Note: the PDK is modified. The flow below ran on ASAP7 with modified .lib files, in which the cells' delays, pin capacitances and power were randomly rescaled. The results are therefore not those of the original ASAP7. The other PDK files (.lef, .gds, wire RC) are unchanged.

--- config.mk ---
export PLATFORM = asap7
export DESIGN_NAME = yazmac_yazma_hakemi_flat
export DESIGN_NICKNAME = d
export VERILOG_FILES = /design/src/rtl/yazmac_yazma_hakemi_pkg.sv /design/src/rtl/yazmac_yazma_hakemi_if.sv /design/src/rtl/yazmac_yazma_hakemi_yazma_tamponu.sv /design/src/rtl/yazmac_yazma_hakemi.sv /design/src/flat_wrapper.sv
export SDC_FILE = /design/constraint.sdc
export NUM_CORES = 1
export LEC_CHECK = 0
export BUFFER_PORTS_ARGS = -buffer_cell BUFx2_ASAP7_75t_R
export CAP_MARGIN = 25
export CORE_UTILIZATION = 35
export CORNER = TC
export CTS_CLUSTER_DIAMETER = 5
export DETAILED_ROUTE_END_ITERATION = 16
export GPL_TIMING_DRIVEN = 1
export MAX_ROUTING_LAYER = M5
export PLACE_DENSITY = 0.57
export SYNTH_ARGS = -nofsm -noshare
export SYNTH_HDL_FRONTEND = slang
export SYNTH_HIERARCHICAL = 1
export SYNTH_MINIMUM_KEEP_SIZE = 0
export SYNTH_SLANG_ARGS = --single-unit
export TC_NLDM_LIB_FILES = /design/modified/asap7sc7p5t_AO_RVT_TT_nldm_211120.lib /design/modified/asap7sc7p5t_INVBUF_RVT_TT_nldm_220122.lib /design/modified/asap7sc7p5t_OA_RVT_TT_nldm_211120.lib /design/modified/asap7sc7p5t_SIMPLE_RVT_TT_nldm_211120.lib /design/modified/asap7sc7p5t_SEQ_RVT_TT_nldm_220123.lib
--- constraint.sdc ---
# times in ps, capacitances in fF
create_clock -name clk_i -period 710 [get_ports clk_i]
set_clock_uncertainty 20 [all_clocks]
set_input_delay 106.5 -clock clk_i [delete_from_list [all_inputs] [get_ports clk_i]]
set_output_delay 106.5 -clock clk_i [all_outputs]
set_load 3 [all_outputs]
--- src/rtl/yazmac_yazma_hakemi_pkg.sv ---
// Shared widths, arbiter state encoding and the buffered write entry type
// for the register-file write arbiter.
package yazmac_yazma_hakemi_pkg;

  localparam int VERI_BIT    = 32;
  localparam int YAZMAC_BIT  = 5;
  localparam int UOP_TAG_BIT = 6;

  localparam logic LOW  = 1'b0;
  localparam logic HIGH = 1'b1;

  typedef enum logic {
    NORMAL = 1'b0,
    DURDUR = 1'b1
  } hakem_durum_e;

  typedef struct packed {
    logic [VERI_BIT-1:0]    veri;
    logic [YAZMAC_BIT-1:0]  adres;
    logic [UOP_TAG_BIT-1:0] etiket;
  } yazma_girdisi_t;

  function automatic logic [3:0] doygun_artir(input logic [3:0] s);
    return (s == 4'hF) ? s : s + 4'd1;
  endfunction

endpackage

--- src/rtl/yazmac_yazma_hakemi_if.sv ---
// Writeback, multi-cycle result and register-file write port signals.
interface yazmac_yazma_hakemi_if;
  import yazmac_yazma_hakemi_pkg::*;

  logic                   gy_gecerli_i;
  logic [VERI_BIT-1:0]    gy_veri_i;
  logic [YAZMAC_BIT-1:0]  gy_adres_i;
  logic [UOP_TAG_BIT-1:0] gy_etiket_i;

  logic                   cb_gecerli_i;
  logic [VERI_BIT-1:0]    cb_veri_i;
  logic [YAZMAC_BIT-1:0]  cb_adres_i;
  logic [UOP_TAG_BIT-1:0] cb_etiket_i;
  logic                   cb_hazir_o;

  logic                   boru_durdur_o;

  logic                   yo_gecerli_o;
  logic [VERI_BIT-1:0]    yo_veri_o;
  logic [YAZMAC_BIT-1:0]  yo_adres_o;
  logic [UOP_TAG_BIT-1:0] yo_etiket_o;
  logic                   yo_kaynak_o;

  modport master (
    output gy_gecerli_i, gy_veri_i, gy_adres_i, gy_etiket_i,
    output cb_gecerli_i, cb_veri_i, cb_adres_i, cb_etiket_i,
    input  cb_hazir_o, boru_durdur_o,
    input  yo_gecerli_o, yo_veri_o, yo_adres_o, yo_etiket_o, yo_kaynak_o
  );

  modport slave (
    input  gy_gecerli_i, gy_veri_i, gy_adres_i, gy_etiket_i,
    input  cb_gecerli_i, cb_veri_i, cb_adres_i, cb_etiket_i,
    output cb_hazir_o, boru_durdur_o,
    output yo_gecerli_o, yo_veri_o, yo_adres_o, yo_etiket_o, yo_kaynak_o
  );
endinterface

--- src/rtl/yazmac_yazma_hakemi_yazma_tamponu.sv ---
// Two-entry FIFO holding multi-cycle unit results until the write port is granted.
module yazma_tamponu
  import yazmac_yazma_hakemi_pkg::*;
(
  input  logic           clk_i,
  input  logic           rstn_i,
  input  logic           it,
  input  yazma_girdisi_t it_girdi,
  input  logic           cek,
  output yazma_girdisi_t bas,
  output logic [1:0]     sayi
);

  yazma_girdisi_t mem [2];
  logic           yaz_ptr;
  logic           oku_ptr;
  logic           it_gecerli;
  logic           cek_gecerli;

  // A full buffer refuses pushes even when the head leaves in the same cycle.
  assign it_gecerli  = it && (sayi != 2'd2);
  assign cek_gecerli = cek && (sayi != 2'd0);
  assign bas         = mem[oku_ptr];

  always_ff @(posedge clk_i) begin
    if (it_gecerli) begin
      mem[yaz_ptr] <= it_girdi;
    end
  end

  always_ff @(posedge clk_i) begin
    if (!rstn_i) begin
      yaz_ptr <= LOW;
      oku_ptr <= LOW;
      sayi    <= 2'd0;
    end else begin
      if (it_gecerli)  yaz_ptr <= ~yaz_ptr;
      if (cek_gecerli) oku_ptr <= ~oku_ptr;
      case ({it_gecerli, cek_gecerli})
        2'b10:   sayi <= sayi + 2'd1;
        2'b01:   sayi <= sayi - 2'd1;
        default: sayi <= sayi;
      endcase
    end
  end

endmodule

--- src/rtl/yazmac_yazma_hakemi.sv ---
// Register-file write port arbiter: pipeline writeback vs buffered multi-cycle results.
//   state  | meaning
//   NORMAL | pipeline has priority, buffer head written when pipeline is idle
//   DURDUR | pipeline stalled for one cycle, buffer head is written
module yazmac_yazma_hakemi
  import yazmac_yazma_hakemi_pkg::*;
#(
  parameter int ESIK = 4
) (
  input  logic                  clk_i,
  input  logic                  rstn_i,
  yazmac_yazma_hakemi_if.slave  bus
);

  localparam logic [4:0] ESIK_5 = 5'(ESIK);

  hakem_durum_e   durum_q, durum_d;
  logic [3:0]     sayac_q, sayac_d;
  logic [1:0]     sayi;
  yazma_girdisi_t bas;
  yazma_girdisi_t cb_girdi;
  yazma_girdisi_t gy_girdi;
  yazma_girdisi_t yo_q;
  logic           yo_gecerli_q;
  logic           yo_kaynak_q;
  logic           gy_ok;
  logic           cb_it;
  logic           gy_kazan;
  logic           bas_kazan;

  assign gy_girdi = '{veri: bus.gy_veri_i, adres: bus.gy_adres_i, etiket: bus.gy_etiket_i};
  assign cb_girdi = '{veri: bus.cb_veri_i, adres: bus.cb_adres_i, etiket: bus.cb_etiket_i};

  // Writes to x0 are dropped at the inputs; the cb handshake still completes.
  assign gy_ok = bus.gy_gecerli_i && (bus.gy_adres_i != '0);
  assign cb_it = bus.cb_gecerli_i && bus.cb_hazir_o && (bus.cb_adres_i != '0);

  assign bus.cb_hazir_o    = (sayi != 2'd2) && rstn_i;
  assign bus.boru_durdur_o = (durum_q == DURDUR);

  yazma_tamponu u_tampon (
    .clk_i    (clk_i),
    .rstn_i   (rstn_i),
    .it       (cb_it),
    .it_girdi (cb_girdi),
    .cek      (bas_kazan),
    .bas      (bas),
    .sayi     (sayi)
  );

  always_ff @(posedge clk_i) begin
    if (!rstn_i) begin
      durum_q <= NORMAL;
      sayac_q <= 4'd0;
    end else begin
      durum_q <= durum_d;
      sayac_q <= sayac_d;
    end
  end

  always_comb begin
    durum_d   = durum_q;
    sayac_d   = sayac_q;
    gy_kazan  = LOW;
    bas_kazan = LOW;
    if (durum_q == DURDUR) begin
      bas_kazan = (sayi != 2'd0);
      durum_d   = NORMAL;
    end else if (gy_ok) begin
      gy_kazan = HIGH;
    end else if (sayi != 2'd0) begin
      bas_kazan = HIGH;
    end
    if ((sayi == 2'd0) || bas_kazan) begin
      sayac_d = 4'd0;
    end else begin
      sayac_d = doygun_artir(sayac_q);
    end
    // The stall is decided on the increment that would reach the threshold.
    if ((durum_q == NORMAL) && (sayi != 2'd0) && !bas_kazan &&
        (({1'b0, sayac_q} + 5'd1) >= ESIK_5)) begin
      durum_d = DURDUR;
    end
  end

  always_ff @(posedge clk_i) begin
    if (!rstn_i) begin
      yo_gecerli_q <= LOW;
      yo_kaynak_q  <= LOW;
      yo_q         <= '0;
    end else if (gy_kazan || bas_kazan) begin
      yo_gecerli_q <= HIGH;
      yo_kaynak_q  <= bas_kazan;
      yo_q         <= bas_kazan ? bas : gy_girdi;
    end else begin
      yo_gecerli_q <= LOW;
    end
  end

  assign bus.yo_gecerli_o = yo_gecerli_q;
  assign bus.yo_kaynak_o  = yo_kaynak_q;
  assign bus.yo_veri_o    = yo_q.veri;
  assign bus.yo_adres_o   = yo_q.adres;
  assign bus.yo_etiket_o  = yo_q.etiket;

endmodule

--- src/flat_wrapper.sv ---
// flat-port wrapper written by rule: the top's interface ports become plain ports
module yazmac_yazma_hakemi_flat import yazmac_yazma_hakemi_pkg::*;
#(
  parameter int ESIK = 4
)
  (clk_i, rstn_i, bus_gy_gecerli_i, bus_gy_veri_i, bus_gy_adres_i, bus_gy_etiket_i, bus_cb_gecerli_i, bus_cb_veri_i, bus_cb_adres_i, bus_cb_etiket_i, bus_cb_hazir_o, bus_boru_durdur_o, bus_yo_gecerli_o, bus_yo_veri_o, bus_yo_adres_o, bus_yo_etiket_o, bus_yo_kaynak_o);
  yazmac_yazma_hakemi_if bus_i ();
  input  logic clk_i;
  input  logic rstn_i;
  input wire logic [$bits(bus_i.gy_gecerli_i)-1:0] bus_gy_gecerli_i;
  input wire logic [$bits(bus_i.gy_veri_i)-1:0] bus_gy_veri_i;
  input wire logic [$bits(bus_i.gy_adres_i)-1:0] bus_gy_adres_i;
  input wire logic [$bits(bus_i.gy_etiket_i)-1:0] bus_gy_etiket_i;
  input wire logic [$bits(bus_i.cb_gecerli_i)-1:0] bus_cb_gecerli_i;
  input wire logic [$bits(bus_i.cb_veri_i)-1:0] bus_cb_veri_i;
  input wire logic [$bits(bus_i.cb_adres_i)-1:0] bus_cb_adres_i;
  input wire logic [$bits(bus_i.cb_etiket_i)-1:0] bus_cb_etiket_i;
  output wire logic [$bits(bus_i.cb_hazir_o)-1:0] bus_cb_hazir_o;
  output wire logic [$bits(bus_i.boru_durdur_o)-1:0] bus_boru_durdur_o;
  output wire logic [$bits(bus_i.yo_gecerli_o)-1:0] bus_yo_gecerli_o;
  output wire logic [$bits(bus_i.yo_veri_o)-1:0] bus_yo_veri_o;
  output wire logic [$bits(bus_i.yo_adres_o)-1:0] bus_yo_adres_o;
  output wire logic [$bits(bus_i.yo_etiket_o)-1:0] bus_yo_etiket_o;
  output wire logic [$bits(bus_i.yo_kaynak_o)-1:0] bus_yo_kaynak_o;
  assign bus_i.gy_gecerli_i = bus_gy_gecerli_i;
  assign bus_i.gy_veri_i = bus_gy_veri_i;
  assign bus_i.gy_adres_i = bus_gy_adres_i;
  assign bus_i.gy_etiket_i = bus_gy_etiket_i;
  assign bus_i.cb_gecerli_i = bus_cb_gecerli_i;
  assign bus_i.cb_veri_i = bus_cb_veri_i;
  assign bus_i.cb_adres_i = bus_cb_adres_i;
  assign bus_i.cb_etiket_i = bus_cb_etiket_i;
  assign bus_cb_hazir_o = bus_i.cb_hazir_o;
  assign bus_boru_durdur_o = bus_i.boru_durdur_o;
  assign bus_yo_gecerli_o = bus_i.yo_gecerli_o;
  assign bus_yo_veri_o = bus_i.yo_veri_o;
  assign bus_yo_adres_o = bus_i.yo_adres_o;
  assign bus_yo_etiket_o = bus_i.yo_etiket_o;
  assign bus_yo_kaynak_o = bus_i.yo_kaynak_o;
  yazmac_yazma_hakemi #(.ESIK(ESIK)) u_core (.clk_i(clk_i), .rstn_i(rstn_i), .bus(bus_i));
endmodule
--- asap7_excerpts/config.mk ---
# From asap7/config.mk (excerpt)
# A value set with ?= is a default, which the design's own settings replace.
export DONT_USE_CELLS          = *x1p*_ASAP7* *xp*_ASAP7*
export DONT_USE_CELLS          += SDF* ICG*
export IO_PLACER_H             ?= M4
export IO_PLACER_V             ?= M5
export PLACE_DENSITY ?= 0.60
export MIN_ROUTING_LAYER       ?= M2
export MIN_CLK_ROUTING_LAYER   ?= M4
export MAX_ROUTING_LAYER       ?= M7
--- asap7_excerpts/tech.lef ---
# From asap7/lef/asap7_tech_1x_201209.lef (excerpt)
LAYER M1
  TYPE ROUTING ;
  DIRECTION VERTICAL ;
  PITCH 0.036 ;
  WIDTH 0.018 ;
END M1
LAYER M2
  TYPE ROUTING ;
  DIRECTION HORIZONTAL ;
  WIDTH 0.018 ;
  PITCH 0.045 0.036 ;
END M2
LAYER M3
  TYPE ROUTING ;
  DIRECTION VERTICAL ;
  PITCH 0.036 ;
  WIDTH 0.018 ;
END M3
LAYER M4
  TYPE ROUTING ;
  DIRECTION HORIZONTAL ;
  PITCH 0.048 ;
  WIDTH 0.024 ;
END M4
LAYER M5
  TYPE ROUTING ;
  DIRECTION VERTICAL ;
  PITCH 0.048 ;
  WIDTH 0.024 ;
END M5
LAYER M6
  TYPE ROUTING ;
  DIRECTION HORIZONTAL ;
  PITCH 0.064 ;
  WIDTH 0.032 ;
END M6
LAYER M7
  TYPE ROUTING ;
  DIRECTION VERTICAL ;
  PITCH 0.064 ;
  WIDTH 0.032 ;
  TYPE ROUTING ;
  DIRECTION VERTICAL ;
END M7
# From asap7/lef/asap7sc7p5t_28_R_1x_220121a.lef (excerpt)
SITE asap7sc7p5t
  CLASS CORE ;
  SIZE 0.054 BY 0.270 ;
END asap7sc7p5t
--- asap7_excerpts/setRC.tcl ---
# From asap7/setRC.tcl (excerpt)
# kohm/um and fF/um, for estimates until the routed wires are extracted.
set_layer_rc -layer M2 -resistance 4.62311E-02 -capacitance 1.84542E-01
set_layer_rc -layer M3 -resistance 3.63251E-02 -capacitance 1.53955E-01
set_layer_rc -layer M4 -resistance 2.03083E-02 -capacitance 1.89434E-01
set_layer_rc -layer M5 -resistance 1.93005E-02 -capacitance 1.71593E-01
set_layer_rc -layer M6 -resistance 1.18619E-02 -capacitance 1.76146E-01
set_layer_rc -layer M7 -resistance 1.25311E-02 -capacitance 1.47030E-01
set_wire_rc -signal -resistance 3.23151E-02 -capacitance 1.73323E-01
set_wire_rc -clock -resistance 5.13971E-02 -capacitance 1.44549E-01
--- asap7_excerpts/modified/cells.lib ---
/* Modified .lib (not the original ASAP7 values) */
/* Excerpt of the modified library that the flow read. Cells: for some kinds of gate, the type with
   the most total area after synthesis of the first run. Some cells of the worst setup path after
   layout of the first run are included. Some of that path's arcs have their delay table, with only
   the index points near the path's slews and loads. Where several tables fit an arc's edges, the
   slowest sets its delay; tables that set no delay on this path are left out. The other tables are
   samples, cut to their first index points. All files have the units and conditions of the first.
   Everything else is left out. */
/* /design/modified/asap7sc7p5t_AO_RVT_TT_nldm_211120.lib (modified) */
library (asap7sc7p5t_AO_RVT_TT_nldm_211120) {
  delay_model : table_lookup;
  capacitive_load_unit (1,ff);
  leakage_power_unit : "1pW";
  time_unit : "1ps";
  voltage_unit : "1V";
  nom_voltage : 0.7;
  lu_table_template (delay_template_7x7_x1) {
    variable_1 : input_net_transition;
    variable_2 : total_output_net_capacitance;
  }
  power_lut_template (power_template_7x7_x1) {
    variable_1 : input_transition_time;
    variable_2 : total_output_net_capacitance;
  }
  cell (AO21x2_ASAP7_75t_R) {
    area : 0.10206;
    leakage_power () {
      value : 238.787;
    }
    pin (Y) {
      direction : output;
      function : "(A1 * A2) + (B)";
      max_capacitance : 92.16;
      timing () {
        related_pin : "B";
        timing_sense : positive_unate;
        timing_type : combinational;
        when : "(!A1 * A2)";
        cell_fall (delay_template_7x7_x1) {
          index_1 ("40, 80, 160");
          index_2 ("1.44, 2.88, 5.76");
          values ( \
            "24.9094, 27.4381, 31.6089", \
            "30.1862, 32.8611, 37.2116", \
            "38.0925, 40.9884, 45.5706" \
          );
        }
      }
      internal_power () {
        related_pin : "B";
        when : "(!A1 * !A2)";
        rise_power (power_template_7x7_x1) {
          index_1 ("5, 10, 20");
          index_2 ("1.44, 2.88");
          values ( \
            "0.109848, 0.115317", \
            "0.107505, 0.112718", \
            "0.103629, 0.107163" \
          );
        }
      }
    }
    pin (A1) {
      direction : input;
      capacitance : 0.756621;
      rise_capacitance : 0.756621;
      fall_capacitance : 0.746322;
    }
    pin (A2) {
      direction : input;
      capacitance : 0.777648;
      rise_capacitance : 0.777648;
      fall_capacitance : 0.777101;
    }
    pin (B) {
      direction : input;
      capacitance : 0.778527;
      rise_capacitance : 0.76868;
      fall_capacitance : 0.778527;
    }
  }
}
/* /design/modified/asap7sc7p5t_INVBUF_RVT_TT_nldm_220122.lib (modified) */
library (asap7sc7p5t_INVBUF_RVT_TT_nldm_211120) {
  lu_table_template (delay_template_7x7_x1) {
    variable_1 : input_net_transition;
    variable_2 : total_output_net_capacitance;
  }
  cell (BUFx12f_ASAP7_75t_R) {
    area : 0.26244;
    leakage_power () {
      value : 1055.92;
    }
    pin (Y) {
      direction : output;
      function : "A";
      max_capacitance : 368.64;
    }
    pin (A) {
      direction : input;
      capacitance : 2.95203;
      rise_capacitance : 2.95203;
      fall_capacitance : 2.95018;
    }
  }
  cell (BUFx6f_ASAP7_75t_R) {
    area : 0.1458;
    pin (Y) {
      direction : output;
      function : "A";
      max_capacitance : 184.32;
      timing () {
        related_pin : "A";
        timing_sense : positive_unate;
        timing_type : combinational;
        cell_rise (delay_template_7x7_x1) {
          index_1 ("10, 20");
          index_2 ("92.16, 184.32");
          values ( \
            "66.5956, 119.58", \
            "69.2848, 122.277" \
          );
        }
      }
    }
    pin (A) {
      direction : input;
      capacitance : 1.51562;
      rise_capacitance : 1.51413;
      fall_capacitance : 1.51562;
    }
  }
  cell (INVx1_ASAP7_75t_R) {
    area : 0.04374;
    leakage_power () {
      value : 59.8558;
    }
    pin (Y) {
      direction : output;
      function : "!A";
      max_capacitance : 46.08;
    }
    pin (A) {
      direction : input;
      capacitance : 0.712917;
      rise_capacitance : 0.712917;
      fall_capacitance : 0.712594;
    }
  }
  cell (INVx2_ASAP7_75t_R) {
    area : 0.05832;
    pin (Y) {
      direction : output;
      function : "!A";
      max_capacitance : 92.16;
      timing () {
        related_pin : "A";
        timing_sense : negative_unate;
        timing_type : combinational;
        cell_fall (delay_template_7x7_x1) {
          index_1 ("20, 40, 80");
          index_2 ("11.52, 23.04");
          values ( \
            "26.3319, 44.2965", \
            "33.3726, 51.2567", \
            "44.8992, 65.1866" \
          );
        }
      }
    }
    pin (A) {
      direction : input;
      capacitance : 1.37173;
      rise_capacitance : 1.37173;
      fall_capacitance : 1.37035;
    }
  }
}
/* /design/modified/asap7sc7p5t_OA_RVT_TT_nldm_211120.lib (modified) */
library (asap7sc7p5t_OA_RVT_TT_nldm_211120) {
  lu_table_template (delay_template_7x7_x1) {
    variable_1 : input_net_transition;
    variable_2 : total_output_net_capacitance;
  }
  power_lut_template (power_template_7x7_x1) {
    variable_1 : input_transition_time;
    variable_2 : total_output_net_capacitance;
  }
  cell (OA211x2_ASAP7_75t_R) {
    area : 0.11664;
    pin (Y) {
      direction : output;
      function : "(A1 * B * C) + (A2 * B * C)";
      max_capacitance : 92.16;
      timing () {
        related_pin : "B";
        timing_sense : positive_unate;
        timing_type : combinational;
        when : "(A1 * !A2 * C)";
        cell_rise (delay_template_7x7_x1) {
          index_1 ("10, 20, 40");
          index_2 ("1.44, 2.88");
          values ( \
            "30.9756, 35.5318", \
            "33.6065, 38.1605", \
            "38.8027, 43.2728" \
          );
        }
      }
    }
    pin (A1) {
      direction : input;
      capacitance : 0.63452;
      rise_capacitance : 0.62806;
      fall_capacitance : 0.63452;
    }
    pin (A2) {
      direction : input;
      capacitance : 0.67198;
      rise_capacitance : 0.671646;
      fall_capacitance : 0.67198;
    }
    pin (B) {
      direction : input;
      capacitance : 0.511956;
      rise_capacitance : 0.511956;
      fall_capacitance : 0.503814;
    }
    pin (C) {
      direction : input;
      capacitance : 0.52579;
      rise_capacitance : 0.52579;
      fall_capacitance : 0.514613;
    }
  }
  cell (OA21x2_ASAP7_75t_R) {
    area : 0.10206;
    leakage_power () {
      value : 184.935;
    }
    pin (Y) {
      direction : output;
      function : "(A1 * B) + (A2 * B)";
      max_capacitance : 92.16;
      internal_power () {
        related_pin : "B";
        when : "(!A1 * A2)";
        rise_power (power_template_7x7_x1) {
          index_1 ("5, 10");
          index_2 ("1.44, 2.88");
          values ( \
            "0.175065, 0.183525", \
            "0.171332, 0.179537" \
          );
        }
      }
    }
    pin (A1) {
      direction : input;
      capacitance : 0.721089;
      rise_capacitance : 0.711288;
      fall_capacitance : 0.721089;
    }
    pin (A2) {
      direction : input;
      capacitance : 0.760358;
      rise_capacitance : 0.759101;
      fall_capacitance : 0.760358;
    }
    pin (B) {
      direction : input;
      capacitance : 0.74445;
      rise_capacitance : 0.74445;
      fall_capacitance : 0.734644;
    }
  }
}
/* /design/modified/asap7sc7p5t_SIMPLE_RVT_TT_nldm_211120.lib (modified) */
library (asap7sc7p5t_SIMPLE_RVT_TT_nldm_211120) {
  lu_table_template (delay_template_7x7_x1) {
    variable_1 : input_net_transition;
    variable_2 : total_output_net_capacitance;
  }
  cell (AND2x2_ASAP7_75t_R) {
    area : 0.08748;
    leakage_power () {
      value : 145.292;
    }
    pin (Y) {
      direction : output;
      function : "(A * B)";
      max_capacitance : 92.16;
    }
    pin (A) {
      direction : input;
      capacitance : 0.449493;
      rise_capacitance : 0.449493;
      fall_capacitance : 0.437196;
    }
    pin (B) {
      direction : input;
      capacitance : 0.489479;
      rise_capacitance : 0.489203;
      fall_capacitance : 0.489479;
    }
  }
  cell (AND3x1_ASAP7_75t_R) {
    area : 0.08748;
    pin (Y) {
      direction : output;
      function : "(A * B * C)";
      max_capacitance : 46.08;
      timing () {
        related_pin : "B";
        timing_sense : positive_unate;
        timing_type : combinational;
        cell_rise (delay_template_7x7_x1) {
          index_1 ("10, 20");
          index_2 ("2.88, 5.76");
          values ( \
            "24.3472, 32.7441", \
            "25.9314, 34.3198" \
          );
        }
      }
    }
    pin (A) {
      direction : input;
      capacitance : 0.548472;
      rise_capacitance : 0.547865;
      fall_capacitance : 0.548472;
    }
    pin (B) {
      direction : input;
      capacitance : 0.514304;
      rise_capacitance : 0.514304;
      fall_capacitance : 0.503224;
    }
    pin (C) {
      direction : input;
      capacitance : 0.51363;
      rise_capacitance : 0.51363;
      fall_capacitance : 0.501528;
    }
  }
  cell (NAND2x1_ASAP7_75t_R) {
    area : 0.08748;
    leakage_power () {
      value : 150.539;
    }
    pin (Y) {
      direction : output;
      function : "(!A) + (!B)";
      max_capacitance : 46.08;
      timing () {
        related_pin : "A";
        timing_sense : negative_unate;
        timing_type : combinational;
        cell_rise (delay_template_7x7_x1) {
          index_1 ("5, 10, 20");
          index_2 ("0.72, 1.44, 2.88");
          values ( \
            "7.26397, 9.33891, 13.386", \
            "8.46475, 10.6078, 14.6413", \
            "11.0255, 13.1281, 17.2117" \
          );
        }
      }
    }
    pin (A) {
      direction : input;
      capacitance : 1.31694;
      rise_capacitance : 1.31694;
      fall_capacitance : 1.26878;
    }
    pin (B) {
      direction : input;
      capacitance : 1.31714;
      rise_capacitance : 1.31516;
      fall_capacitance : 1.31714;
    }
  }
  cell (NOR2x1_ASAP7_75t_R) {
    area : 0.08748;
    leakage_power () {
      value : 137.866;
    }
    pin (Y) {
      direction : output;
      function : "(!A * !B)";
      max_capacitance : 46.08;
      timing () {
        related_pin : "B";
        timing_sense : negative_unate;
        timing_type : combinational;
        cell_fall (delay_template_7x7_x1) {
          index_1 ("160, 320");
          index_2 ("0.72, 1.44, 2.88");
          values ( \
            "33.719, 43.5643, 59.1146", \
            "45.4571, 58.8554, 79.6066" \
          );
        }
      }
    }
    pin (A) {
      direction : input;
      capacitance : 1.20163;
      rise_capacitance : 1.15649;
      fall_capacitance : 1.20163;
    }
    pin (B) {
      direction : input;
      capacitance : 1.22062;
      rise_capacitance : 1.22062;
      fall_capacitance : 1.21765;
    }
  }
  cell (OR3x1_ASAP7_75t_R) {
    area : 0.08748;
    leakage_power () {
      value : 91.8714;
    }
    pin (Y) {
      direction : output;
      function : "(A) + (B) + (C)";
      max_capacitance : 46.08;
      timing () {
        related_pin : "A";
        timing_sense : positive_unate;
        timing_type : combinational;
        cell_rise (delay_template_7x7_x1) {
          index_1 ("5, 10");
          index_2 ("0.72, 1.44");
          values ( \
            "12.2403, 15.0558", \
            "13.782, 16.5921" \
          );
        }
      }
    }
    pin (A) {
      direction : input;
      capacitance : 0.739386;
      rise_capacitance : 0.739386;
      fall_capacitance : 0.736765;
    }
    pin (B) {
      direction : input;
      capacitance : 0.691328;
      rise_capacitance : 0.677179;
      fall_capacitance : 0.691328;
    }
    pin (C) {
      direction : input;
      capacitance : 0.691685;
      rise_capacitance : 0.676216;
      fall_capacitance : 0.691685;
    }
  }
  cell (XOR2x2_ASAP7_75t_R) {
    area : 0.16038;
    leakage_power () {
      value : 263.225;
    }
    pin (Y) {
      direction : output;
      function : "(A * !B) + (!A * B)";
      max_capacitance : 92.16;
      timing () {
        related_pin : "A";
        timing_sense : positive_unate;
        timing_type : combinational;
        when : "!B";
        cell_rise (delay_template_7x7_x1) {
          index_1 ("5, 10");
          index_2 ("1.44, 2.88, 5.76");
          values ( \
            "16.1261, 18.861, 23.5482", \
            "16.9706, 19.7037, 24.3908" \
          );
        }
      }
    }
    pin (A) {
      direction : input;
      capacitance : 1.08659;
      rise_capacitance : 0.990193;
      fall_capacitance : 1.08659;
    }
    pin (B) {
      direction : input;
      capacitance : 1.147;
      rise_capacitance : 1.147;
      fall_capacitance : 1.13792;
    }
  }
}
/* /design/modified/asap7sc7p5t_SEQ_RVT_TT_nldm_220123.lib (modified) */
library (asap7sc7p5t_SEQ_RVT_TT_nldm_220123) {
  lu_table_template (delay_template_7x7) {
    variable_1 : input_net_transition;
    variable_2 : total_output_net_capacitance;
  }
  power_lut_template (passive_power_template_7x1) {
    variable_1 : input_transition_time;
  }
  cell (DFFHQNx1_ASAP7_75t_R) {
    area : 0.2916;
    leakage_power () {
      value : 225.142;
    }
    pin (QN) {
      direction : output;
      function : "IQN";
      max_capacitance : 46.08;
      timing () {
        related_pin : "CLK";
        timing_sense : non_unate;
        timing_type : rising_edge;
        cell_rise (delay_template_7x7) {
          index_1 ("10, 20, 40");
          index_2 ("1.44, 2.88, 5.76");
          values ( \
            "38.5126, 44.228, 53.8082", \
            "40.8596, 46.5744, 56.1553", \
            "44.7497, 50.4686, 60.0465" \
          );
        }
      }
    }
    pin (CLK) {
      direction : input;
      capacitance : 0.621904;
      rise_capacitance : 0.621552;
      fall_capacitance : 0.621904;
      internal_power () {
        when : "(!D * !QN)";
        fall_power (passive_power_template_7x1) {
          index_1 ("5, 10, 20");
          values ( \
            "0.482023, 0.47914, 0.474185" \
          );
        }
      }
    }
    pin (D) {
      direction : input;
      capacitance : 0.732057;
      rise_capacitance : 0.732057;
      fall_capacitance : 0.727975;
    }
    ff (IQN,IQNN) {
      clocked_on : "CLK";
      next_state : "!D";
    }
  }
}
Results with the modified .lib:
### Word level (Yosys, flattened, before mapping)

Memories as Yosys holds them, arrays and structs flattened. A register that Yosys moved wholly into a read port is not among the register bits.
Index checks and enable logic that the tools add are counted.

| storage, ports and cells | value |
|---|---|
| RAM bits | 86 |
| bits in registers | 54 |
| input port bits | 90 |
| memories kept | 1 |

| operators by class | value |
|---|---|
| multiplexer cells | 13 |
| eq/ne operators | 4 |
| $add $sub $neg | 4 |
| $lt $le $gt $ge | 1 |
| bitwise logic cells | 4 |
| reduce and logical (&&, ||, !) cells | 18 |

Memories:

| name | depth | width | read ports | clocked after Yosys merged registers in | write ports | RTL line | RTL |
|---|---|---|---|---|---|---|---|
| u_core.u_tampon.mem | 2 | 43 | 1 | 1 | 1 | yazmac_yazma_hakemi_yazma_tamponu.sv:14 | `yazma_girdisi_t mem [2];` |

Operators with widths:

| cell | count |
|---|---|
| 43-bit two-way mux | 1 |
| 1-bit two-way mux | 11 |
| 5-bit nonzero test | 2 |
| 1-bit logical AND | 9 |
| 4-bit by 1-bit adder with 5-bit output, second input constant | 1 |
| 5-bit by 3-bit greater-or-equal comparator with 1-bit output, second input constant | 1 |
| 4-bit by 1-bit adder with 4-bit output, second input constant | 1 |
| 4-bit equality test, second input constant | 1 |
| 1-bit NOT | 4 |
| 2-bit one-hot mux with 2 select lines | 1 |
| 2-bit nonzero test | 2 |
| 2-bit by 1-bit adder with 2-bit output, second input constant | 1 |
| 2-bit by 1-bit equality test with 1-bit output, second input constant | 1 |
| 2-bit equality test, second input constant | 1 |
| 2-bit zero test | 1 |
| 1-bit logical OR | 2 |
| 2-bit != test, second input constant | 1 |
| 2-bit OR reduction | 1 |
| 2-bit by 1-bit subtractor with 2-bit output, second input constant | 1 |
| 1-bit zero test | 1 |

### Longest topological paths before layout

Gate-level depths: netlist of the first run.

| logic depth | value |
|---|---|
| word-level depth | 8 |
| mapped depth | 11 |
| mapped depth without buffers | 8 |

### Hierarchy

The synthesis of the first run kept the hierarchy.

Modules (own cells, without submodules):

| module | sequential area each (sq um) | area each (sq um) | times used | cells each |
|---|---|---|---|---|
| yazma_tamponu | 26.536 | 59.865 | 1 | 447 |
| yazmac_yazma_hakemi | 14.580 | 39.701 | 1 | 292 |

### Worst setup path after synthesis of the first run

OpenSTA, ideal clock, no wires.

| timing path | value |
|---|---|
| path kind | input-to-reg |
| from | input bus_gy_adres_i[1] |
| to | register with a tool-made name |
| buffers on the path | 2 |
| stages | 9 |
| data arrival time | 306.7 ps |
| library setup time | 9.7 ps |
| path slack | 373.6 ps |
| data required time | 680.3 ps |
| path through | OR5x1 > BUFx6f > NAND2x2 > BUFx8 > AND2x2 > INVx1 > AO21x1 > XOR2x2 > AND2x2 |

RTL lines:

| item | RTL line | RTL |
|---|---|---|
| start, declared | flat_wrapper.sv:12 | `input wire logic [$bits(bus_i.gy_adres_i)-1:0] bus_gy_adres_i;` |

### Final worst setup path of the first run

| timing path | value |
|---|---|
| from | register u_core.u_tampon.sayi[1] |
| to | memory u_core/u_tampon/mem[0][36] (netlist name) |

| between the ends | value |
|---|---|
| cells in the longest elaborated chain, start to end | 7 |

RTL lines:

| item | RTL line | RTL |
|---|---|---|
| start, declared | yazmac_yazma_hakemi_yazma_tamponu.sv:11 | `output logic [1:0] sayi` |
| start signal, assigned | yazmac_yazma_hakemi_yazma_tamponu.sv:40 | `2'b10: sayi <= sayi + 2'd1;` |
| start signal, assigned | yazmac_yazma_hakemi_yazma_tamponu.sv:41 | `2'b01: sayi <= sayi - 2'd1;` |
| start signal, assigned | yazmac_yazma_hakemi_yazma_tamponu.sv:42 | `default: sayi <= sayi;` |
| 2-bit != test | yazmac_yazma_hakemi.sv:38 | `assign bus.cb_hazir_o = (sayi != 2'd2) && rstn_i;` |
| 1-bit logical AND | yazmac_yazma_hakemi.sv:38 |  |
| 1-bit logical AND (2 in a row) | yazmac_yazma_hakemi.sv:36 | `assign cb_it = bus.cb_gecerli_i && bus.cb_hazir_o && (bus.cb_adres_i != '0);` |
| named net u_core.cb_it | yazmac_yazma_hakemi.sv:27 | `logic cb_it;` |
| 1-bit logical AND | yazmac_yazma_hakemi_yazma_tamponu.sv:21 | `assign it_gecerli = it && (sayi != 2'd2);` |
| 1-bit two-way mux | yazmac_yazma_hakemi_yazma_tamponu.sv:26 | `if (it_gecerli) begin` |
| 1-bit two-way mux (not written as such) | yazmac_yazma_hakemi_yazma_tamponu.sv:27 | `mem[yaz_ptr] <= it_girdi;` |
| end, declared | yazmac_yazma_hakemi_yazma_tamponu.sv:14 |  |

The timed path passes the listed nets, and every way through them passes these cells.

### Cells and area after synthesis of the first run, for the excerpt's cell types

Instances and area:

| library cell | count | total area (sq um) |
|---|---|---|
| DFFHQNx1 | 141 | 41.116 |
| OA21x2 | 93 | 9.492 |
| AO21x2 | 80 | 8.165 |
| NOR2x1 | 87 | 7.611 |
| OA211x2 | 45 | 5.249 |
| INVx1 | 99 | 4.330 |
| NAND2x1 | 45 | 3.937 |
| BUFx12f | 14 | 3.674 |
| BUFx6f | 11 | 1.604 |
| AND2x2 | 7 | 0.612 |
| AND3x1 | 5 | 0.437 |
| OR3x1 | 3 | 0.262 |
| XOR2x2 | 1 | 0.160 |
| types not in the excerpt (23) | 108 | 12.918 |
| all cells | 739 | 99.567 |

### Cell delays on the worst setup path of the routed design of the first run

Loads are pin plus wire capacitance. Wire resistance can move a delay away from a plain table lookup.

| launch | value |
|---|---|
| path kind | reg-to-reg |
| clock arrival at the launching flip-flop | 77.7 ps |

Arc by arc:

| library cell | arc | edges | wire delay to the input (ps) | input slew (ps) | fanout | load (fF) | arc delay (ps) | output arrival (ps) |
|---|---|---|---|---|---|---|---|---|
| DFFHQNx1 | CLK->QN | rise->rise | 0.0 | 14.8 | 6 | 5.09 | 52.4 | 130.1 |
| INVx2 | A->Y | rise->fall | 0.4 | 41.4 | 18 | 16.61 | 40.1 | 170.6 |
| BUFx3 | A->Y | fall->fall | 1.1 | 63.7 | 32 | 34.73 | 55.5 | 227.2 |
| INVx1 | A->Y | fall->rise | 7.3 | 83.2 | 1 | 0.79 | 21.2 | 255.8 |
| OA21x2 | A2->Y | rise->rise | 0.0 | 24.3 | 2 | 1.35 | 28.6 | 284.3 |
| AND3x1 | B->Y | rise->rise | 0.1 | 16.9 | 6 | 3.63 | 27.5 | 311.9 |
| OA211x2 | B->Y | rise->rise | 0.3 | 27.3 | 1 | 1.53 | 35.8 | 348.0 |
| BUFx6f | A->Y | rise->rise | 0.1 | 18.8 | 86 | 96.92 | 50.2 | 398.2 |
| NOR2x1 | B->Y | rise->fall | 55.6 | 215.5 | 1 | 0.94 | 41.1 | 494.9 |
| AO21x2 | B->Y | fall->fall | 0.1 | 48.2 | 1 | 0.78 | 24.8 | 519.7 |

| end of the path | value |
|---|---|
| data arrival time | 519.8 ps |
| data required time | 763.1 ps |
| path slack | 243.3 ps |

Results with the modified .lib:
==> qor.yml, run 1 <==
outcome: "complete, no violations"
synth_area_per_cell_sq_um: 0.1347
setup_slack_ps: 243.3
clk_latency_ps: 78
yosys-top-cells-count: "DFFHQNx1 (141), INVx1 (99), OA21x2 (93), NOR2x1 (87), AO21x2 (80)"
worst_setup_path_start_kind: "flip-flop"
die_y_um: 18.87
first_pass_iters: 5
synth_nets: 829
worstSetupPathType: "reg -> reg"
nets: 925
synth_area_leaders: "DFFHQNx1 (41%), OA21x2 (9.5%), AO21x2 (8.2%)"
vias_per_cell: 6.641
wl_m3_um: 904
synth_seq_cells: 141
num_vias: 6435
drive_gt1_frac: 0.4840
final-setup-viol-count: 0
antenna_cells: 0
rsz0062_at_grt: "false"
io_pins: 137
post-route-period-util: 0.6573
post-dp-hpwl_um: 1304
drt-total-wl_um: 2033
numCtsBuffers: 17
ant_nets: 0
hold_path_class: "in -> reg"
m4WireLength_um: 114
synth_area_sq_um: 99.57
place.gp.congestion: 0.5629
yosys.cell_types.count: 36
cts.hold.buffers_added: 0
fill_cells: 1419
path_clk_slew_ps: 15
dpl_worst_slack_ps: 239.7
start_util: 0.3542
finalCriticalPeriod_ps: 466.7
grt_overflow_total: 0
synth.most_common_cell: "DFFHQNx1"
tns_ps: 0
first_iter_violations: 126
ir_drop_v: 0.001642
grt_pass1_wl_um: 3154
dp.cells: 940
grt_pass1_vias: 6076
synth-main-ff-cell: "DFFHQNx1"
reg2reg_depth: 9
wirelength_m2_um: 934
min_path_cells: 2
cp_max_fo: 86
postPlaceCellArea_sq_um: 104.9
slew_viol_final: 0
core_sq_um: 281.1
post-cts-setup-buffer-count: 0
cp.arrival_ps: 520
std_cell_rows: 62
end_kind: "flip-flop"
max_freq_mhz: 2143
cap_violations: 0
synth_top_area_share: 0.4129
async_flop_share: 0
hold_viol: 0
synth_cells: 739
die_area_sq_um: 355.9
port_buffers: 136
power_density_nw_per_um2: 6582
area_delta_synth_final_pct: 10.12
yosysWarningCount: 34
wl_per_cell_um: 2.098
synth_top_area_cell: "DFFHQNx1"
p_leak_nw: 105.8
max_slew_margin: 0.2676
clock-sinks: 141
die-width_um: 18.87
ctsHtreeMaxLevel: 4
grtUsageTotal: 0.09058
clockRootBuffer: "BUFx4"
cts_resized: 0
fin_cells: 969
drc: 0
grt_max_degree: 87
cts_buffer_depth: 2
worst_pin_slew_ps: 234.4
design_area_sq_um: 109.6
seq_area_frac_synth: 0.4129
worst_ep_required_time_ps: 763
cts_tree: "done"
cell type report:
class / instances / area (sq um) / share of cell area
well taps: 124 / 3.616 / 0.03298
multi-input cells: 434 / 45.24 / 0.4126
clock inverters: 7 / 0.5540 / 0.005053
clock buffers: 22 / 4.184 / 0.03816
repair buffers: 141 / 10.47 / 0.09548
flip-flops and latches: 141 / 41.14 / 0.3753
inverters: 100 / 4.432 / 0.04043
sequential cells by signal, indices dropped and copies added, names as in the netlist, named ones only:
| signal | flops |
|---|---|
| u_core/bus.boru_durdur_o | 1 |
| u_core/bus.yo_adres_o | 5 |
| u_core/bus.yo_etiket_o | 6 |
| u_core/bus.yo_gecerli_o | 1 |
| u_core/bus.yo_kaynak_o | 1 |
| u_core/bus.yo_veri_o | 32 |
| u_core/sayac_q | 4 |
| u_core/u_tampon/mem | 86 |
| u_core/u_tampon/oku_ptr | 1 |
| u_core/u_tampon/sayi | 2 |
| u_core/u_tampon/yaz_ptr | 1 |
worst paths after layout:
path	to	slack (ps)	from
setup / recovery	u_core/u_tampon/mem[0][36]$_DFFE_PP_	243	u_core/u_tampon/sayi[1]$_SDFFE_PN0P_
setup reg to reg	u_core/u_tampon/mem[0][36]$_DFFE_PP_	243	u_core/u_tampon/sayi[1]$_SDFFE_PN0P_
hold / removal	u_core/u_tampon/mem[1][1]$_DFFE_PP_	27	bus_cb_etiket_i[1]
hold reg to reg	flip-flop	37	u_core/u_tampon/oku_ptr$_SDFFE_PN0P_
layout by cell type (no fill, tap or decap), types with 2 or more instances in the layout:
cell type,Yosys,layout
AO21x1,7,7
DFFHQNx1,141,140
OR4x1,2,2
AOI211x1,2,2
INVx3,0,4
OR5x1,2,2
OAI21x1,2,2
INVx4,1,4
OA21x2,93,93
BUFx3,6,3
AO221x2,3,3
AO21x2,80,80
AO221x1,39,39
AND2x2,7,7
BUFx2,26,138
NOR2x1,87,87
BUFx6f,11,2
NAND2x1,45,45
AOI21x1,2,2
OR3x1,3,3
INVx1,99,98
AND3x1,5,5
BUFx4f,1,2
OA211x2,45,45
BUFx10,0,16
through the flow:
step                utilization  total power [mW]  hold slack (ps)
finish                   0.3900            0.7216            26.64
global route             0.3900            0.7460            22.44
CTS                      0.3900            0.7270            24.84
detailed placement       0.3731            0.5021            36.85
global placement         0.3731            0.5015            37.38
floorplan                     -            0.4816            36.36
logic make-up after synthesis:
family,synth area share
buf+inv,0.1327
flops,0.4129
compound gates,0.3097
xor+xnor,0.001611
simple gates,0.1431
worst max-delay path, cell delays in order, from the launching register on:
cell and delay [ps]:
DFFHQNx1 52, INVx2 40, BUFx3 56, INVx1 21
OA21x2 29, AND3x1 27, OA211x2 36, BUFx6f 50
NOR2x1 41, AO21x2 25
report_power, final:
part	switching [mW]	internal, mW	leakage (nW)	total (mW)
combinational	0.0920	0.0959	65.5	0.188
clock	0.113	0.113	8.66	0.226
sequential	0.0409	0.267	31.7	0.308
total	0.246	0.476	106	0.722
layer usage:
metal | part of all wire | GRT usage
M2 | 0.46 | 0.1656
M3 | 0.44 | 0.1283
M4 | 0.056 | 0.02441
M5 | 0.039 | 0.02279
M6 | 0 | -
M7 | 0 | -
(Power assumes the default switching activity.)
==> run 2, diff against run 1 <==
- clock period: 710 -> 430 ps (I/O delays scaled with it)
Results with the modified .lib:
==> run 2 against run 1 <==
Compared with the run above: core utilization up 3.9 points; register-to-register slack worse by 180 ps; cell area up 10%; sequential cell count unchanged; via count up 9.1%; hold slack worse by 21 ps; setup slack worse by 180 ps; sequential power up 65%; total power up 73%; critical path depth down 3; first-iteration DRC count up 82%; final cell count up 14%.
==> qor.yml, run 2 (synthesized netlist as in run 1, its figures left out) <==
outcome: "complete, no violations"  # unchanged
io_pins: 137  # unchanged
final_common_cell: "BUFx2"  # was DFFHQNx1
die_y_um: 18.87  # unchanged
grtUsageTotal: 0.09466  # was 0.09058
die-width_um: 18.87  # unchanged
hold_viol: 0  # unchanged
final_cell_mix: "BUFx2 (266), DFFHQNx1 (140), INVx1 (98), OA21x2 (93), NOR2x1 (87)"  # was DFFHQNx1 (140), BUFx2 (138), INVx1 (98), OA21x2 (93), NOR2x1 (87)
area_delta_synth_final_pct: 21.22  # was 10.12%
core_sq_um: 281.1  # unchanged
clock-sinks: 141  # unchanged
power_density_nw_per_um2: 10370  # was 6582 nW/um^2
path_buf_inv: 3  # was 4
dp.cells: 948  # was 940
grt_max_degree: 59  # was 87
cp_max_fo: 58  # was 86
drive_gt1_frac: 0.5569  # was 0.4840
wl_per_cell_um: 1.916  # was 2.098 um
clockRootBuffer: "BUFx4"  # unchanged
worst_setup_path_start_kind: "flip-flop"  # unchanged
antenna_cells: 0  # unchanged
grt_pass1_vias: 6628  # was 6,076
crit_slowest_cell: "BUFx3"  # unchanged
clk_latency_ps: 80  # was 78 ps
slew_viol_final: 0  # unchanged
max_slew_margin: 0.5102  # was 0.2676
worstPathCellList: "INVx4 -> BUFx3 -> OA211x2 -> BUFx6f -> NOR2x1 -> AO21x2"  # was INVx2 -> BUFx3 -> INVx1 -> OA21x2 -> AND3x1 -> OA211x2 -> BUFx6f -> NOR2x1 -> AO21x2
max_freq_mhz: 2744  # was 2143 MHz
grt_overflow_total: 0  # unchanged
cap_violations: 0  # unchanged
drt-total-wl_um: 2123  # was 2033 um
ctsHtreeMaxLevel: 4  # unchanged
critical_path.top_delay_family: "buffers and inverters"  # unchanged
path_clk_slew_ps: 15  # about the same
worst_pin_slew_ps: 156.7  # was 234.4 ps
hp-start: "bus_cb_adres_i[3]"  # was bus_cb_etiket_i[1]
place.gp.congestion: 0.5661  # was 0.5629
fin_cells: 1108  # was 969
worstSetupPathType: "reg -> reg"  # unchanged
finalCriticalPeriod_ps: 364.4  # was 466.7 ps
first_pass_iters: 4  # was 5
std_cell_rows: 62  # unchanged
numCtsBuffers: 17  # unchanged
post-dp-hpwl_um: 1402  # was 1304 um
vias_per_cell: 6.336  # was 6.641
hold_path_class: "in -> reg"  # unchanged
rsz0062_at_grt: "false"  # unchanged
nets: 1062  # was 925
r2r_start: "u_core/u_tampon/sayi[0]$_SDFFE_PN0P_"  # was u_core/u_tampon/sayi[1]$_SDFFE_PN0P_
worst_ep_required_time_ps: 482  # was 763 ps
ant_nets: 0  # unchanged
largest_register_ffs: 86  # unchanged
worstSetupStartpoint: "u_core/u_tampon/sayi[0]$_SDFFE_PN0P_"  # was u_core/u_tampon/sayi[1]$_SDFFE_PN0P_
num_vias: 7020  # was 6,435
post-route-period-util: 0.8475  # was 0.6573
grt_pass1_wl_um: 3303  # was 3154 um
drc: 0  # unchanged
p_leak_nw: 121.0  # was 105.8 nW
start_util: 0.3542  # unchanged
top_register: "u_core/u_tampon/mem"  # unchanged
die_area_sq_um: 355.9  # unchanged
first_iter_violations: 229  # was 126
post-cts-setup-buffer-count: 0  # unchanged
port_buffers: 136  # unchanged
tns_ps: 0  # unchanged
cp_slowest_stage_delay_ps: 57  # was 56 ps
cp.arrival_ps: 416  # was 520 ps
cts_buffer_depth: 2  # unchanged
ir_drop_v: 0.002738  # was 0.001642 V
cts_tree: "done"  # unchanged
final-setup-viol-count: 0  # unchanged
end_kind: "flip-flop"  # unchanged
-- run 2: cell count changes in the layout (fill, tap and decap cells not counted) --
cell / previous run / this run
BUFx24: 1 / 2
BUFx3: 3 / 7
BUFx2: 138 / 266
BUFx4f: 2 / 3
BUFx6f: 2 / 5
INVx3: 4 / 2
BUFx10: 16 / 17
INVx6: 0 / 2
INVx4: 4 / 5
-- run 2: through the flow --
| step | power [mW] | setup WS [ps] | hold WS [ps] | utilization | cell area (sq um) |
|---|---|---|---|---|---|
| global route | 1.293 | 51.73 | 0.8562 | 0.4293 | 120.7 |
| global placement | 0.8317 | 76.24 | 36.58 | 0.3767 | 105.9 |
| CTS | 1.254 | 69.30 | 0.001617 | 0.4187 | 117.7 |
| finish | 1.252 | 65.59 | 5.290 | 0.4293 | 120.7 |
| floorplan | 0.7951 | 102.9 | 36.36 | - | 99.57 |
| detailed placement | 0.8327 | 71.91 | 36.57 | 0.3767 | 105.9 |
-- run 2: final timing paths --
path | to | slack [ps] | depth (start not counted)
setup / recovery | u_core/u_tampon/mem[1][18]$_DFFE_PP_ | 66 | 6
hold / removal | u_core/u_tampon/mem[1][9]$_DFFE_PP_ | 5 | 3
setup reg to reg | u_core/u_tampon/mem[1][18]$_DFFE_PP_ | 66 | 6
hold reg to reg | flip-flop | 36 | 2
-- run 2: where the power goes --
| part | leakage (nW) | internal (mW) | switching (mW) |
|---|---|---|---|
| Sequential | 31.7 | 0.441 | 0.0680 |
| Combinational | 79.4 | 0.174 | 0.160 |
| Clock | 9.97 | 0.212 | 0.198 |
| Total | 121 | 0.826 | 0.426 |
-- run 2: area by class of cell --
type	count	area, sq um
Fill cell	1497	160.4
Multi-Input combinational cell	434	45.24
Sequential cell	141	41.14
Timing Repair Buffer	278	20.86
Clock buffer	23	4.666
Inverter	100	4.432
Tap cell	124	3.616
Clock inverter	8	0.7290
-- run 2: repair_timing --
item | CTS | global route
resized for setup | 0 | 0
hold buffers | 88 | 41
endpoints found under the hold margin | 104 | 54
-- run 2: layer usage --
layer | wire length, um | GRT usage
M4 | 119 | 0.02463
M2 | 938 | 0.1678
M3 | 974 | 0.1379
M7 | 0 | -
M6 | 0 | -
M5 | 90 | 0.02576
-- run 2: tightest hold or removal path, stage by stage --
cell and delay, ps:
BUFx2 13, BUFx2 17, AO21x2 17
==> run 3, diff against run 2 <==
- ABC_AREA: not set -> 1
- clock period: 430 -> 345 ps (I/O delays scaled with it)
Results with the modified .lib:
==> run 3 against run 2 <==
Compared with the run above: highest routed layer unchanged; clock-buffer cell count unchanged; die area up 5.5%; global-route usage up 0.55 points; largest cell class unchanged; maximum frequency up 13%; final cell count up 23%; via count up 11%; largest power group unchanged; total power up 24%; clock power up 35%; cell area up 12%; critical path type unchanged; synthesized cell count up 27%; critical path depth up 3.
==> qor.yml, run 3 <==
seq_area_frac_synth: 0.3890  # was 0.4129
first_pass_iters: 3  # was 4
rrSetupSlack_ps: 22  # was 66 ps
worstPathCellList: "INVx4 -> INVx1 -> OA21x2 -> AND3x1 -> INVx1 -> AOI21x1 -> BUFx3 -> AND3x1 -> AO21x2"  # was INVx4 -> BUFx3 -> OA211x2 -> BUFx6f -> NOR2x1 -> AO21x2
grt_max_degree: 46  # was 59
die_area_sq_um: 375.5  # was 355.9 sq um
final-setup-viol-count: 0  # unchanged
io_pins: 137  # unchanged
top_usage_layer: "M2"  # unchanged
cp.arrival_ps: 371  # was 416 ps
wl_per_cell_um: 1.690  # was 1.916 um
synth_cells: 937  # was 739
end_kind: "flip-flop"  # unchanged
cp_max_fo: 36  # was 58
worst_setup_path_start_kind: "flip-flop"  # unchanged
port_buffers: 136  # unchanged
yosys-top-cells-count: "INVx1 (226), NAND2x1 (165), DFFHQNx1 (141), AND3x1 (97), AO21x1 (96)"  # was DFFHQNx1 (141), INVx1 (99), OA21x2 (93), NOR2x1 (87), AO21x2 (80)
grt_pass1_vias: 7594  # was 6,628
worstSetupPathType: "reg -> reg"  # unchanged
antenna_cells: 0  # unchanged
slew_viol_final: 0  # unchanged
async_flop_share: 0  # unchanged
m4_usage: 0.01998  # was 0.02463
num_vias: 7825  # was 7,020
synth_seq_cells: 141  # unchanged
post-dp-hpwl_um: 1551  # was 1402 um
nets: 1316  # was 1,062
drive_gt1_frac: 0.3700  # was 0.5569
finalCriticalPeriod_ps: 323.2  # was 364.4 ps
gr-usage-m3: 0.1475  # was 0.1379
area_delta_synth_final_pct: 27.45  # was 21.22%
grtUsageTotal: 0.1002  # was 0.09466
ant_nets: 0  # unchanged
yosys.cell_types.count: 23  # was 36
clock-sinks: 141  # unchanged
synth_nets: 1027  # was 829
fin_util: 0.4498  # was 0.4293
tns_ps: 0  # unchanged
grt_overflow_total: 0  # unchanged
synth_area_per_cell_sq_um: 0.1128  # was 0.1347 sq um
numCtsBuffers: 17  # unchanged
gr-usage-m2: 0.1831  # was 0.1678
drc: 0  # unchanged
die_y_um: 19.38  # was 18.87 um
largest_register_ffs: 86  # unchanged
std_cell_rows: 64  # was 62
core_sq_um: 299.5  # was 281.1 sq um
first_iter_violations: 149  # was 229
max_freq_mhz: 3094  # was 2744 MHz
drt-total-wl_um: 2309  # was 2123 um
start_util: 0.3529  # was 0.3542
synth_top_area_share: 0.3890  # was 0.4129
yosysWarningCount: 34  # unchanged
crit_slowest_cell: "DFFHQNx1"  # was BUFx3
power_density_nw_per_um2: 11560  # was 10,370 nW/um^2
worst_pin_slew_ps: 121.0  # was 156.7 ps
place.gp.congestion: 0.5695  # was 0.5661
synth-main-ff-cell: "DFFHQNx1"  # unchanged
hold_viol: 0  # unchanged
final_cell_mix: "BUFx2 (299), INVx1 (225), NAND2x1 (165), DFFHQNx1 (141), AND3x1 (97)"  # was BUFx2 (266), DFFHQNx1 (140), INVx1 (98), OA21x2 (93), NOR2x1 (87)
max_slew_margin: 0.6219  # was 0.5102
worst_ep_required_time_ps: 392  # was 482 ps
ctsHtreeMaxLevel: 4  # unchanged
vias_per_cell: 5.728  # was 6.336
synth.most_common_cell: "INVx1"  # was DFFHQNx1
ir_drop_v: 0.003906  # was 0.002738 V
post-route-period-util: 0.9367  # was 0.8475
clockRootBuffer: "BUFx4"  # unchanged
hold_path_class: "in -> reg"  # unchanged
cap_violations: 0  # unchanged
outcome: "complete, no violations"  # unchanged
path_clk_slew_ps: 16  # was 15 ps
synth_top_area_cell: "DFFHQNx1"  # unchanged
synth_area_leaders: "DFFHQNx1 (39%), NAND2x1 (14%), INVx1 (9.4%)"  # was DFFHQNx1 (41%), OA21x2 (9.5%), AO21x2 (8.2%)
die-width_um: 19.38  # was 18.87 um
rsz0062_at_grt: "false"  # unchanged
clk_latency_ps: 80  # about the same
p_leak_nw: 140.0  # was 121.0 nW
final_common_cell: "BUFx2"  # unchanged
synth_area_sq_um: 105.7  # was 99.57 sq um
cts_buffer_depth: 2  # unchanged
grt_pass1_wl_um: 3628  # was 3303 um
top_register: "u_core/u_tampon/mem"  # unchanged
cts_tree: "done"  # unchanged
cp_slowest_stage_delay_ps: 53  # was 57 ps
run 3: worst max-delay path: cells and delay by family, from the launching register on:
family                 cells  cell delay, ps
AO/OA/AOI/OAI              3              76
buffers and inverters      4              95
flip-flops                 1              53
AND/OR/NAND/NOR            2              53
run 3: metal layers:
layer	vias up	routed length, um
M7	-	0
M5	0	99
M1	3420	-
M6	0	0
M3	319	1038
M2	3993	1024
M4	93	146
run 3: final timing paths:
check / startpoint / endpoint / cells after the start
max: u_core/u_tampon/sayi[1]$_SDFFE_PN0P_ / u_core/u_tampon/mem[0][23]$_DFFE_PP_ / 9
min: bus_gy_veri_i[30] / u_core/bus.yo_veri_o[30]$_SDFFE_PN0P_ / 6
max reg2reg: u_core/u_tampon/sayi[1]$_SDFFE_PN0P_ / u_core/u_tampon/mem[0][23]$_DFFE_PP_ / 9
min reg2reg: u_core/bus.yo_kaynak_o$_SDFFE_PN0P_ / u_core/bus.yo_kaynak_o$_SDFFE_PN0P_ / 1
run 3: area by class of cell:
cell class,count,area [sq um]
Tap cell,128,3.732
Timing Repair Buffer,321,24.26
Inverter,228,10.05
Multi-Input combinational cell,517,49.62
Clock buffer,23,5.307
Fill cell,1628,164.8
Clock inverter,8,0.6415
Sequential cell,141,41.12
run 3: report_power, final:
| part | internal (mW) | switching [mW] |
|---|---|---|
| clock | 0.304 | 0.248 |
| sequential | 0.539 | 0.0291 |
| combinational | 0.170 | 0.267 |
run 3: stage by stage:
stage	setup slack [ps]	cells	hold WS (ps)	power, mW	instance area (sq um)
after floorplan	57.47	937	22.29	0.9221	105.7
after global placement	34.41	1173	23.91	0.9863	117.0
after detailed placement	29.35	1173	24.32	0.9882	117.0
after CTS	29.70	1357	0.1197	1.565	134.1
after global routing	13.22	1366	0.3418	1.608	134.7
final	21.84	1366	1.880	1.557	134.7
run 3: kinds of logic after synthesis:
| family | count (synthesis) | share of synthesized area |
|---|---|---|
| AND/OR/NAND/NOR | 358 | 0.3241 |
| buffers and inverters | 279 | 0.1417 |
| AO/OA/AOI/OAI | 157 | 0.1422 |
| flip-flops | 141 | 0.3890 |
| XOR/XNOR | 2 | 0.003034 |
run 3: repair_timing:
| action | 4_1_cts | 5_1_grt |
|---|---|---|
| endpoints found under the hold margin | 134 | 9 |
| hold buffers | 153 | 9 |
| gates resized for setup | 0 | 0 |
| setup buffers | 0 | 0 |
